===== config.mk =====
export PLATFORM = asap7
export DESIGN_NAME = seg7_scan_driver_flat
export DESIGN_NICKNAME = d
export VERILOG_FILES = /design/src/rtl/seg7_scan_driver_if.sv /design/src/rtl/seg7_scan_driver.sv /design/src/flat_wrapper.sv
export SDC_FILE = /design/constraint.sdc
export NUM_CORES = 1
export LEC_CHECK = 0
export BUFFER_PORTS_ARGS = -buffer_cell BUFx2_ASAP7_75t_R
export CAP_MARGIN = 5
export CORE_ASPECT_RATIO = 1.25
export CORE_MARGIN = 1.5
export CORE_UTILIZATION = 46
export CORNER = BC
export DETAILED_ROUTE_END_ITERATION = 10
export PLACE_DENSITY_LB_ADDON = 0.05
export SYNTH_ARGS = -nofsm -noshare
export SYNTH_HDL_FRONTEND = slang
export SYNTH_SLANG_ARGS = --single-unit
export TNS_END_PERCENT = 20

===== constraint.sdc =====
# times in ps, capacitances in fF
create_clock -name clk -period 280 [get_ports clk]
set_input_delay 84 -clock clk [delete_from_list [all_inputs] [get_ports clk]]
set_output_delay 84 -clock clk [all_outputs]
set_load 2 [all_outputs]

===== src/rtl/seg7_scan_driver_if.sv =====
// seg7_scan_driver_if
// Load handshake between user logic and the seven-segment scan driver.
//   value       : four hex digits, [3:0] is the rightmost digit
//   dp_in       : decimal point enable per digit, 1 = lit
//   blank_in    : per-digit blank, 1 = anode never asserted
//   lz_suppress : leading-zero suppression enable
//   load        : single-cycle strobe capturing the four fields above
//   pending     : high while captured data waits for the frame boundary
// master = user logic side, slave = display driver side.
interface seg7_scan_driver_if;
    logic [15:0] value;
    logic [3:0]  dp_in;
    logic [3:0]  blank_in;
    logic        lz_suppress;
    logic        load;
    logic        pending;

    modport master (
        output value, dp_in, blank_in, lz_suppress, load,
        input  pending
    );

    modport slave (
        input  value, dp_in, blank_in, lz_suppress, load,
        output pending
    );
endinterface


===== src/rtl/seg7_scan_driver.sv =====
// seg7_scan_driver
// Time-multiplexed driver for a four-digit common-anode seven-segment
// display. Each digit slot starts with a dark guard interval to avoid
// ghosting. New data is captured on load and committed only at the end of
// a frame, so a frame never mixes old and new digits.
// Ports:
//   clk         : master clock
//   reset_n     : asynchronous active-low reset
//   bus         : load handshake (value, dp_in, blank_in, lz_suppress, load, pending)
//   frame_start : one-cycle pulse on the first output cycle of each digit-0 slot
//   an          : anodes, active-low
//   seg         : segments, active-low, [6:0] = g..a, [7] = decimal point
module seg7_scan_driver #(
    parameter int DIGIT_CYCLES = 100000,
    parameter int BLANK_CYCLES = 1000
) (
    input  logic                clk,
    input  logic                reset_n,
    seg7_scan_driver_if.slave   bus,
    output logic                frame_start,
    output logic [3:0]          an,
    output logic [7:0]          seg
);

    localparam int CW = (DIGIT_CYCLES > 2) ? $clog2(DIGIT_CYCLES) : 1;
    localparam logic [CW-1:0] CNT_LAST  = CW'(DIGIT_CYCLES - 1);
    localparam logic [CW-1:0] CNT_GUARD = CW'(BLANK_CYCLES);

    logic [CW-1:0] cnt;
    logic [1:0]    digit;

    logic [15:0] pend_value;
    logic [3:0]  pend_dp;
    logic [3:0]  pend_blank;
    logic        pend_lz;
    logic        pending_q;

    logic [15:0] sh_value;
    logic [3:0]  sh_dp;
    logic [3:0]  sh_blank;
    logic        sh_lz;

    logic        commit;
    logic [3:0]  nib;
    logic [3:0]  suppress;
    logic [3:0]  an_next;
    logic [7:0]  seg_next;

    assign bus.pending = pending_q;
    assign commit      = (cnt == CNT_LAST) && (digit == 2'd3);

    // Active-low hex font, bits g..a.
    function automatic logic [6:0] hex_to_seg(input logic [3:0] h);
        logic [6:0] s;
        case (h)
            4'h0: s = 7'h40;
            4'h1: s = 7'h79;
            4'h2: s = 7'h24;
            4'h3: s = 7'h30;
            4'h4: s = 7'h19;
            4'h5: s = 7'h12;
            4'h6: s = 7'h02;
            4'h7: s = 7'h78;
            4'h8: s = 7'h00;
            4'h9: s = 7'h10;
            4'hA: s = 7'h08;
            4'hB: s = 7'h03;
            4'hC: s = 7'h46;
            4'hD: s = 7'h21;
            4'hE: s = 7'h06;
            default: s = 7'h0E;
        endcase
        return s;
    endfunction

    // Slot counter and digit index; the digit advances when a slot wraps.
    always_ff @(posedge clk or negedge reset_n) begin
        if (!reset_n) begin
            cnt   <= '0;
            digit <= 2'd0;
        end else if (cnt == CNT_LAST) begin
            cnt   <= '0;
            digit <= digit + 2'd1;
        end else begin
            cnt <= cnt + 1'b1;
        end
    end

    // Capture into the pending bank; at the frame boundary move data into
    // the shadow bank. A load landing on the boundary bypasses the pending
    // bank so the very next frame shows it and pending never rises.
    always_ff @(posedge clk or negedge reset_n) begin
        if (!reset_n) begin
            pend_value <= '0;
            pend_dp    <= '0;
            pend_blank <= 4'hF;
            pend_lz    <= 1'b0;
            pending_q  <= 1'b0;
            sh_value   <= '0;
            sh_dp      <= '0;
            sh_blank   <= 4'hF;
            sh_lz      <= 1'b0;
        end else if (commit) begin
            pending_q <= 1'b0;
            if (bus.load) begin
                sh_value <= bus.value;
                sh_dp    <= bus.dp_in;
                sh_blank <= bus.blank_in;
                sh_lz    <= bus.lz_suppress;
            end else if (pending_q) begin
                sh_value <= pend_value;
                sh_dp    <= pend_dp;
                sh_blank <= pend_blank;
                sh_lz    <= pend_lz;
            end
        end else if (bus.load) begin
            pend_value <= bus.value;
            pend_dp    <= bus.dp_in;
            pend_blank <= bus.blank_in;
            pend_lz    <= bus.lz_suppress;
            pending_q  <= 1'b1;
        end
    end

    // A digit is a leading zero when it and every higher nibble are zero;
    // digit 0 always shows so a zero value still reads "0".
    always_comb begin
        suppress    = 4'b0000;
        suppress[3] = sh_lz && (sh_value[15:12] == 4'h0);
        suppress[2] = suppress[3] && (sh_value[11:8] == 4'h0);
        suppress[1] = suppress[2] && (sh_value[7:4] == 4'h0);
    end

    // Next anode/segment pattern for the current (digit, cnt) position.
    // Blanked or unlit positions drive all segments dark as well.
    always_comb begin
        an_next  = 4'hF;
        seg_next = 8'hFF;
        nib      = sh_value[{digit, 2'b00} +: 4];
        if (cnt >= CNT_GUARD && !sh_blank[digit]) begin
            if (suppress[digit]) begin
                seg_next = {~sh_dp[digit], 7'h7F};
                if (sh_dp[digit]) begin
                    an_next[digit] = 1'b0;
                end
            end else begin
                seg_next       = {~sh_dp[digit], hex_to_seg(nib)};
                an_next[digit] = 1'b0;
            end
        end
    end

    // Registered outputs, one cycle behind the slot state.
    always_ff @(posedge clk or negedge reset_n) begin
        if (!reset_n) begin
            an          <= 4'hF;
            seg         <= 8'hFF;
            frame_start <= 1'b0;
        end else begin
            an          <= an_next;
            seg         <= seg_next;
            frame_start <= (digit == 2'd0) && (cnt == '0);
        end
    end

endmodule

===== src/flat_wrapper.sv =====
// flat-port wrapper written by rule: the top's interface ports become plain ports
module seg7_scan_driver_flat 
#(
    parameter int DIGIT_CYCLES = 100000,
    parameter int BLANK_CYCLES = 1000
)
  (clk, reset_n, frame_start, an, seg, bus_value, bus_dp_in, bus_blank_in, bus_lz_suppress, bus_load, bus_pending);
  seg7_scan_driver_if bus_i ();
  input  logic clk;
  input  logic reset_n;
  output logic frame_start;
  output logic [3:0] an;
  output logic [7:0] seg;
  input wire logic [$bits(bus_i.value)-1:0] bus_value;
  input wire logic [$bits(bus_i.dp_in)-1:0] bus_dp_in;
  input wire logic [$bits(bus_i.blank_in)-1:0] bus_blank_in;
  input wire logic [$bits(bus_i.lz_suppress)-1:0] bus_lz_suppress;
  input wire logic [$bits(bus_i.load)-1:0] bus_load;
  output wire logic [$bits(bus_i.pending)-1:0] bus_pending;
  assign bus_i.value = bus_value;
  assign bus_i.dp_in = bus_dp_in;
  assign bus_i.blank_in = bus_blank_in;
  assign bus_i.lz_suppress = bus_lz_suppress;
  assign bus_i.load = bus_load;
  assign bus_pending = bus_i.pending;
  seg7_scan_driver #(.DIGIT_CYCLES(DIGIT_CYCLES), .BLANK_CYCLES(BLANK_CYCLES)) u_core (.clk(clk), .reset_n(reset_n), .bus(bus_i), .frame_start(frame_start), .an(an), .seg(seg));
endmodule

==> results of run 1 <==
metal layers:
layer / GRT usage, % / routed length (um)
M7: 0 / 0
M6: 0 / 0
M5: 1.686 / 27
M4: 2.223 / 80
M3: 12.47 / 543
M2: 14.52 / 444
placed cells by master, fill, tap and decap left out, types with 2 or more instances in the layout:
master and count:
OA211x2 9, INVx1 28, OR4x1 5, BUFx6f 3, OR3x1 8, XOR2x2 8
NOR2x1 28, AO21x1 33, DFFASRHQNx1 83, BUFx4 9, BUFx2 42, OR2x2 10
AND4x1 8, BUFx3 8, TIEHIx1 83, OA22x2 2, OR5x1 4, AND3x1 11
NAND2x1 64, AND5x1 3, AO211x2 5, AO221x1 3, XNOR2x2 2, AOI211x1 4
OAI21x1 5, OA21x2 52, AND2x2 17
Yosys cell counts:
| cell | count | share of area, % |
|---|---|---|
| OR2x4 | 1 | 0.18 |
| NAND2x1 | 64 | 8.9 |
| INVx1 | 28 | 1.9 |
| OR5x1 | 4 | 0.74 |
| OR5x2 | 1 | 0.21 |
| AND2x2 | 17 | 2.4 |
| AOI211x1 | 4 | 1.1 |
| OR2x2 | 10 | 1.4 |
| TIEHIx1 | 1 | 0.069 |
| AND3x1 | 11 | 1.5 |
| XOR2x2 | 8 | 2.0 |
| AOI21x1 | 1 | 0.18 |
| OA21x2 | 52 | 8.4 |
| AO21x1 | 33 | 4.6 |
| OR4x1 | 5 | 0.81 |
| BUFx2 | 19 | 2.2 |
| AO221x1 | 3 | 0.69 |
| BUFx3 | 2 | 0.28 |
| OR3x4 | 1 | 0.21 |
| XNOR2x2 | 2 | 0.51 |
| OA22x2 | 2 | 0.46 |
| OA211x2 | 9 | 1.7 |
| AND5x1 | 3 | 0.55 |
| NOR2x1 | 28 | 3.9 |
| AND4x1 | 8 | 1.3 |
| AO211x2 | 5 | 1.8 |
| MAJx2 | 1 | 0.21 |
| OAI21x1 | 5 | 0.92 |
| DFFASRHQNx1 | 83 | 50 |
| OR3x1 | 8 | 1.1 |
cells by family (layout without fill, tap and decap cells):
kind of cell | Yosys count | in the layout
other | 1 | 83
flip-flops | 83 | 83
AND/OR/NAND/NOR | 161 | 161
buffers and inverters | 49 | 95
adder cells (fa/ha/maj) | 1 | 1
AO/OA/AOI/OAI | 114 | 114
XOR/XNOR | 10 | 10
power by group through the flow:
stage	Clock (uW)	Combinational (uW)	Sequential, uW
after floorplan	0	98.2	399
after global placement	0	125	401
after detailed placement	0	126	401
after CTS	286	126	391
after global routing	300	133	392
final	282	126	391
final timing paths:
path                       slack, ps  depth (start not counted)           start               endpoint
hold / removal                    44                          1  u_core.cnt[16]         u_core.cnt[16]
min in group asynchronous         45                          1         reset_n  u_core.pend_value[11]
max in group asynchronous        147                          3         reset_n    u_core.sh_value[11]
setup / recovery                  45                          5   u_core.cnt[1]         u_core.cnt[16]
hold reg to reg                   44                          1  u_core.cnt[16]         u_core.cnt[16]
setup reg to reg                  45                          5   u_core.cnt[1]         u_core.cnt[16]
flip-flops by register name (all words and copies together) (netlist names), 4 cells and up:
name and flops:
u_core.cnt 17, u_core.pend_value 16, u_core.sh_value 16, u_core.seg 8, u_core.an 4, u_core.pend_blank 4
u_core.pend_dp 4, u_core.sh_blank 4, u_core.sh_dp 4
per-stage QoR:
stage | util (%) | cells | total power, uW | worst slack (ps) | hold WS (ps)
4_1_cts | 54.62 | 643 | 803.6 | 46.94 | 43.72
3_3_place_gp | 53.39 | 628 | 525.6 | 47.91 | 43.49
2_1_floorplan | - | 501 | 496.7 | 42.08 | 41.05
5_1_grt | 54.62 | 643 | 825.4 | 40.48 | 43.37
6_report | 54.62 | 643 | 798.9 | 45.30 | 43.74
3_5_place_dp | 53.39 | 628 | 526.9 | 45.68 | 44.06
final cells by class:
cell class                      instances  area (um2)
Sequential cell                        83       31.46
Fill cell                             775       61.29
Tap cell                               96       2.799
Multi-Input combinational cell        286       28.87
Clock inverter                          3      0.2624
Clock buffer                           12       1.400
Tie cell                               83       3.630
Inverter                               28       1.225
Timing Repair Buffer                   52       4.126
worst max-delay path, stage by stage (launching register included):
cell         delay [ps]
DFFASRHQNx1          56
OR5x2                52
OR5x1                46
OR5x1                39
OR2x2                20
OAI21x1               6
==> metrics.cfg, run 1 <==
[pwr]
intPower_uw = 561.2
seq_power_share_pct = 49.0
clkPwrFrac_pct = 35.3
p_leak_uw = 0.03646
sw_frac_of_total_pct = 29.75
switching_power_uw = 237.6
power.share.combinational_pct = 15.7
vdd_drop_max_uv = 3230
powerDensity_mw_per_mm2 = 10830

[critical_path]
critPathLaunchType = register
cp-end-kind = register
criticalPathCategory = register to register
required_ps = 314
cp.arrival_ps = 269
cp_max_fo = 6

[clock_tree]
ctsHoldBuffers = 0
insertion_delay_ps = 48
numCtsBuffers = 9
numClockSinks = 83
cts_tree = done
root_buffer = BUFx4
cts_resized = 0
path_clk_slew_ps = 19
cts_buffer_depth = 2
h-tree-depth = 3
postCtsSetupBuffers = 0

[placed_design]
portBuffers = 41
post_dp_cell_area_um2 = 72.11
dp_hpwl_um = 815.2
place_congestion = 0.5354

[routing]
viasPerCell = 6.372
antenna_left = 0
wire_per_inst_um = 1.703
via_count = 4097
drc = 0
drt_iter0_markers = 115
dr.pass1.iters = 2
finalWirelength_mm = 1.095

[final_layout]
finalNetCount = 571
design_area_um2 = 73.77
drive_gt1_share_pct = 32.18
area_delta_synth_final_pct = 16.80
n_antenna_cell = 0

[timing]
fin_setup_tns_ps = 0
fin_crit_sh_pct = 83.82
fmax_mhz = 4261
min_period_ps = 234.7
slew_viol_final = 0
tightest_slew_ps = 115.0
finalSetupViolations = 0
slew_headroom_pct = 64.07
hold_viol = 0
finClkSkew_ps = 3.684
rsz0062_at_grt = no

[yosys]
ys_ff_latch = 83
yosysWarnings = 1
yosys.area_share.simple_pct = 23.11
yosys.area_share.xor_xnor_pct = 2.539
synth_comb_area_leader = simple AND/OR/NAND/NOR gates
synth_compound_area_share_pct = 19.85
syn_area_um2 = 63.16
synth.distinct_cells = 30
synthAdderAreaFrac_pct = 0.2078
syn_avg_cell_area_um2 = 0.1507
netlist_instances = 419
synth_seq_area_share_pct = 49.82

[die]
initial_utilization_pct = 46.76
chipHeight_um = 16.10
ios = 42
row_count = 48
core_um2 = 135.1
die_x_um = 13.48
die_area_um2 = 217.0

[global_routing]
first_global_vias = 3788
grt_pass1_wl_mm = 1.826
grt_max_degree = 52
globalRouteOverflowTotal = 0
track_usage_pct = 6.308

[min_path]
hp-class = register to register

[run_status]
status = finished clean

[run]
maxCapViolations = 0

(Power assumes the default switching activity.)
==> run 2, diff against run 1 <==
==> constraint.sdc (replaced) <==
# times in ps, capacitances in fF
create_clock -name clk -period 215 [get_ports clk]
set_input_delay 64.5 -clock clk [delete_from_list [all_inputs] [get_ports clk]]
set_output_delay 64.5 -clock clk [all_outputs]
set_load 2 [all_outputs]
==> run 2 against run 1 <==
Sequential power is 31% higher. First-iteration DRC count is 29% lower. Die area stayed put. Critical path type unchanged. Cell area is 4.6% higher. Critical endpoint is now u_core.pend_value[11]. Wire length is 3.8% higher.
==> metrics.cfg, run 2 (synthesized netlist as in run 1, its figures left out) <==
[run_status]
status = finished clean

[pwr]
vdd_drop_max_uv = 5948  ; +84%
p_leak_uw = 0.04173  ; +14%
totalPowerFinal_uw = 1086  ; +36%
powerDensity_mw_per_mm2 = 14080  ; +30%

[final_layout]
largest_register_ffs = 17  ; unchanged
drive_gt1_share_pct = 37.04  ; +4.9 points
n_fill_cell = 759  ; -2.1%
fin_cells = 671  ; +4.4%
finalNetCount = 598  ; +4.7%
top_regs = u_core.cnt (17), u_core.pend_value (16), u_core.sh_value (16)
largest_register = u_core.cnt
most-common-layout-cells = DFFASRHQNx1, TIEHIx1, NAND2x1
area_delta_synth_final_pct = 22.16
n_antenna_cell = 0  ; unchanged

[timing]
slew_viol_final = 0  ; unchanged
whs_ps = 22.28  ; -21.47 ps
fin_setup_tns_ps = 0  ; unchanged
finalSetupViolations = 0  ; unchanged
setup_ws_ps = 1.271  ; -44.03 ps
fmax_mhz = 4679  ; +9.8%
tightest_slew_ps = 125.3  ; +10.34 ps
fin_crit_sh_pct = 99.41  ; +16 points
min_period_ps = 213.7  ; -20.97 ps
rsz0062_at_grt = yes
slew_headroom_pct = 60.84  ; -3.2 points
finClkSkew_ps = 2.914  ; -0.7692 ps
hold_viol = 0  ; unchanged

[clock_tree]
h-tree-depth = 3  ; unchanged
root_buffer = BUFx4
cts_tree = done
numCtsBuffers = 9  ; unchanged
numClockSinks = 83  ; unchanged
cts_buffer_depth = 2  ; unchanged
ctsHoldBuffers = 0  ; unchanged
path_clk_slew_ps = 18  ; about the same
insertion_delay_ps = 47  ; about the same

[global_routing]
track_usage_pct = 6.519  ; +0.21 points
grt_max_degree = 52  ; unchanged
globalRouteOverflowTotal = 0  ; unchanged
first_global_vias = 3934  ; +3.9%
grt_pass1_wl_mm = 1.889  ; +3.5%

[critical_path]
critPathLaunchType = register
required_ps = 248  ; -66 ps
cp-end-kind = register
cp.arrival_ps = 247  ; -22 ps
criticalPathCategory = register to register
cp_max_fo = 31  ; +25

[die]
ios = 42  ; unchanged
core_um2 = 135.1  ; unchanged
die_x_um = 13.48  ; unchanged
chipHeight_um = 16.10  ; unchanged
initial_utilization_pct = 46.76  ; unchanged
row_count = 48  ; unchanged
die_area_um2 = 217.0  ; unchanged

[routing]
wl_m2_um = 460  ; +3.6%
highest_layer = M5
drt_iter0_markers = 82  ; -29%
wire_per_inst_um = 1.694  ; -0.50%
via_count = 4118  ; +0.51%
dr_wl_m4_um = 71  ; -11%
viasPerCell = 6.137  ; -3.7%
drc = 0  ; unchanged
m3WireLength_um = 574  ; +5.7%
antenna_left = 0  ; unchanged
finalWirelength_mm = 1.137  ; +3.8%
dr.pass1.iters = 3  ; +1

[placed_design]
portBuffers = 41  ; unchanged
preCtsSetupSlack_ps = -0.6708  ; -46.35 ps
dp_hpwl_um = 854.8  ; +4.9%
placed_cells = 647  ; +3.0%
place_congestion = 0.5713  ; +6.7%

[min_path]
hp-class = input port to asynchronous set/reset pin

[run]
maxCapViolations = 0  ; unchanged

-- run 2: cell type report --
class	instances	area (um2)	share of cell area, %
Clock buffer	16	1.954	2.532
Sequential cell	83	31.46	40.78
Timing Repair Buffer	79	6.736	8.730
Tie cell	83	3.630	4.705
Multi-Input combinational cell	286	29.34	38.02
Inverter	28	1.239	1.606
Tap cell	96	2.799	3.628
-- run 2: critical path: stages (launching register included) --
cell,delay (ps)
DFFASRHQNx1,46
OR5x2,45
BUFx3,16
NOR2x1,12
AO21x1,20
BUFx6f,20
OA21x2,25
-- run 2: stage by stage --
step / utilization (%) / instance area [um2]
final: 57.12 / 77.16
after global routing: 57.12 / 77.16
after global placement: 54.71 / 73.89
after detailed placement: 54.71 / 73.89
after CTS: 56.23 / 75.95
after floorplan: - / 66.76
-- run 2: timing repair --
item,CTS,global route
setup buffers,1,6
resized for setup,1,9
setup endpoints to repair,27,20
cloned,0,1
pin swaps,0,6
-- run 2: per-layer routing --
layer / track usage [%] / vias up
M2: 14.98 / 2301
M6: 0 / 0
M7: 0 / -
M5: 1.887 / 0
M1: - / 1640
M4: 1.874 / 29
M3: 13.11 / 148
-- run 2: power by group --
group	switching, uW	internal [uW]
Sequential	27.8	483
Clock	186	221
Combinational	83.7	84.0
-- run 2: path summary, 6_finish.rpt --
path / startpoint / to / slack (ps) / depth (start not counted)
setup / recovery: u_core.cnt[4] / u_core.pend_value[11] / 1 / 6
hold / removal: reset_n / u_core.sh_dp[2] / 22 / 1
setup reg to reg: u_core.cnt[4] / u_core.pend_value[11] / 1 / 6
hold reg to reg: u_core.sh_value[3] / u_core.sh_value[3] / 48 / 2
max in group asynchronous: reset_n / u_core.cnt[1] / 127 / 3
min in group clk: bus_value[0] / u_core.pend_value[0] / 31 / 2
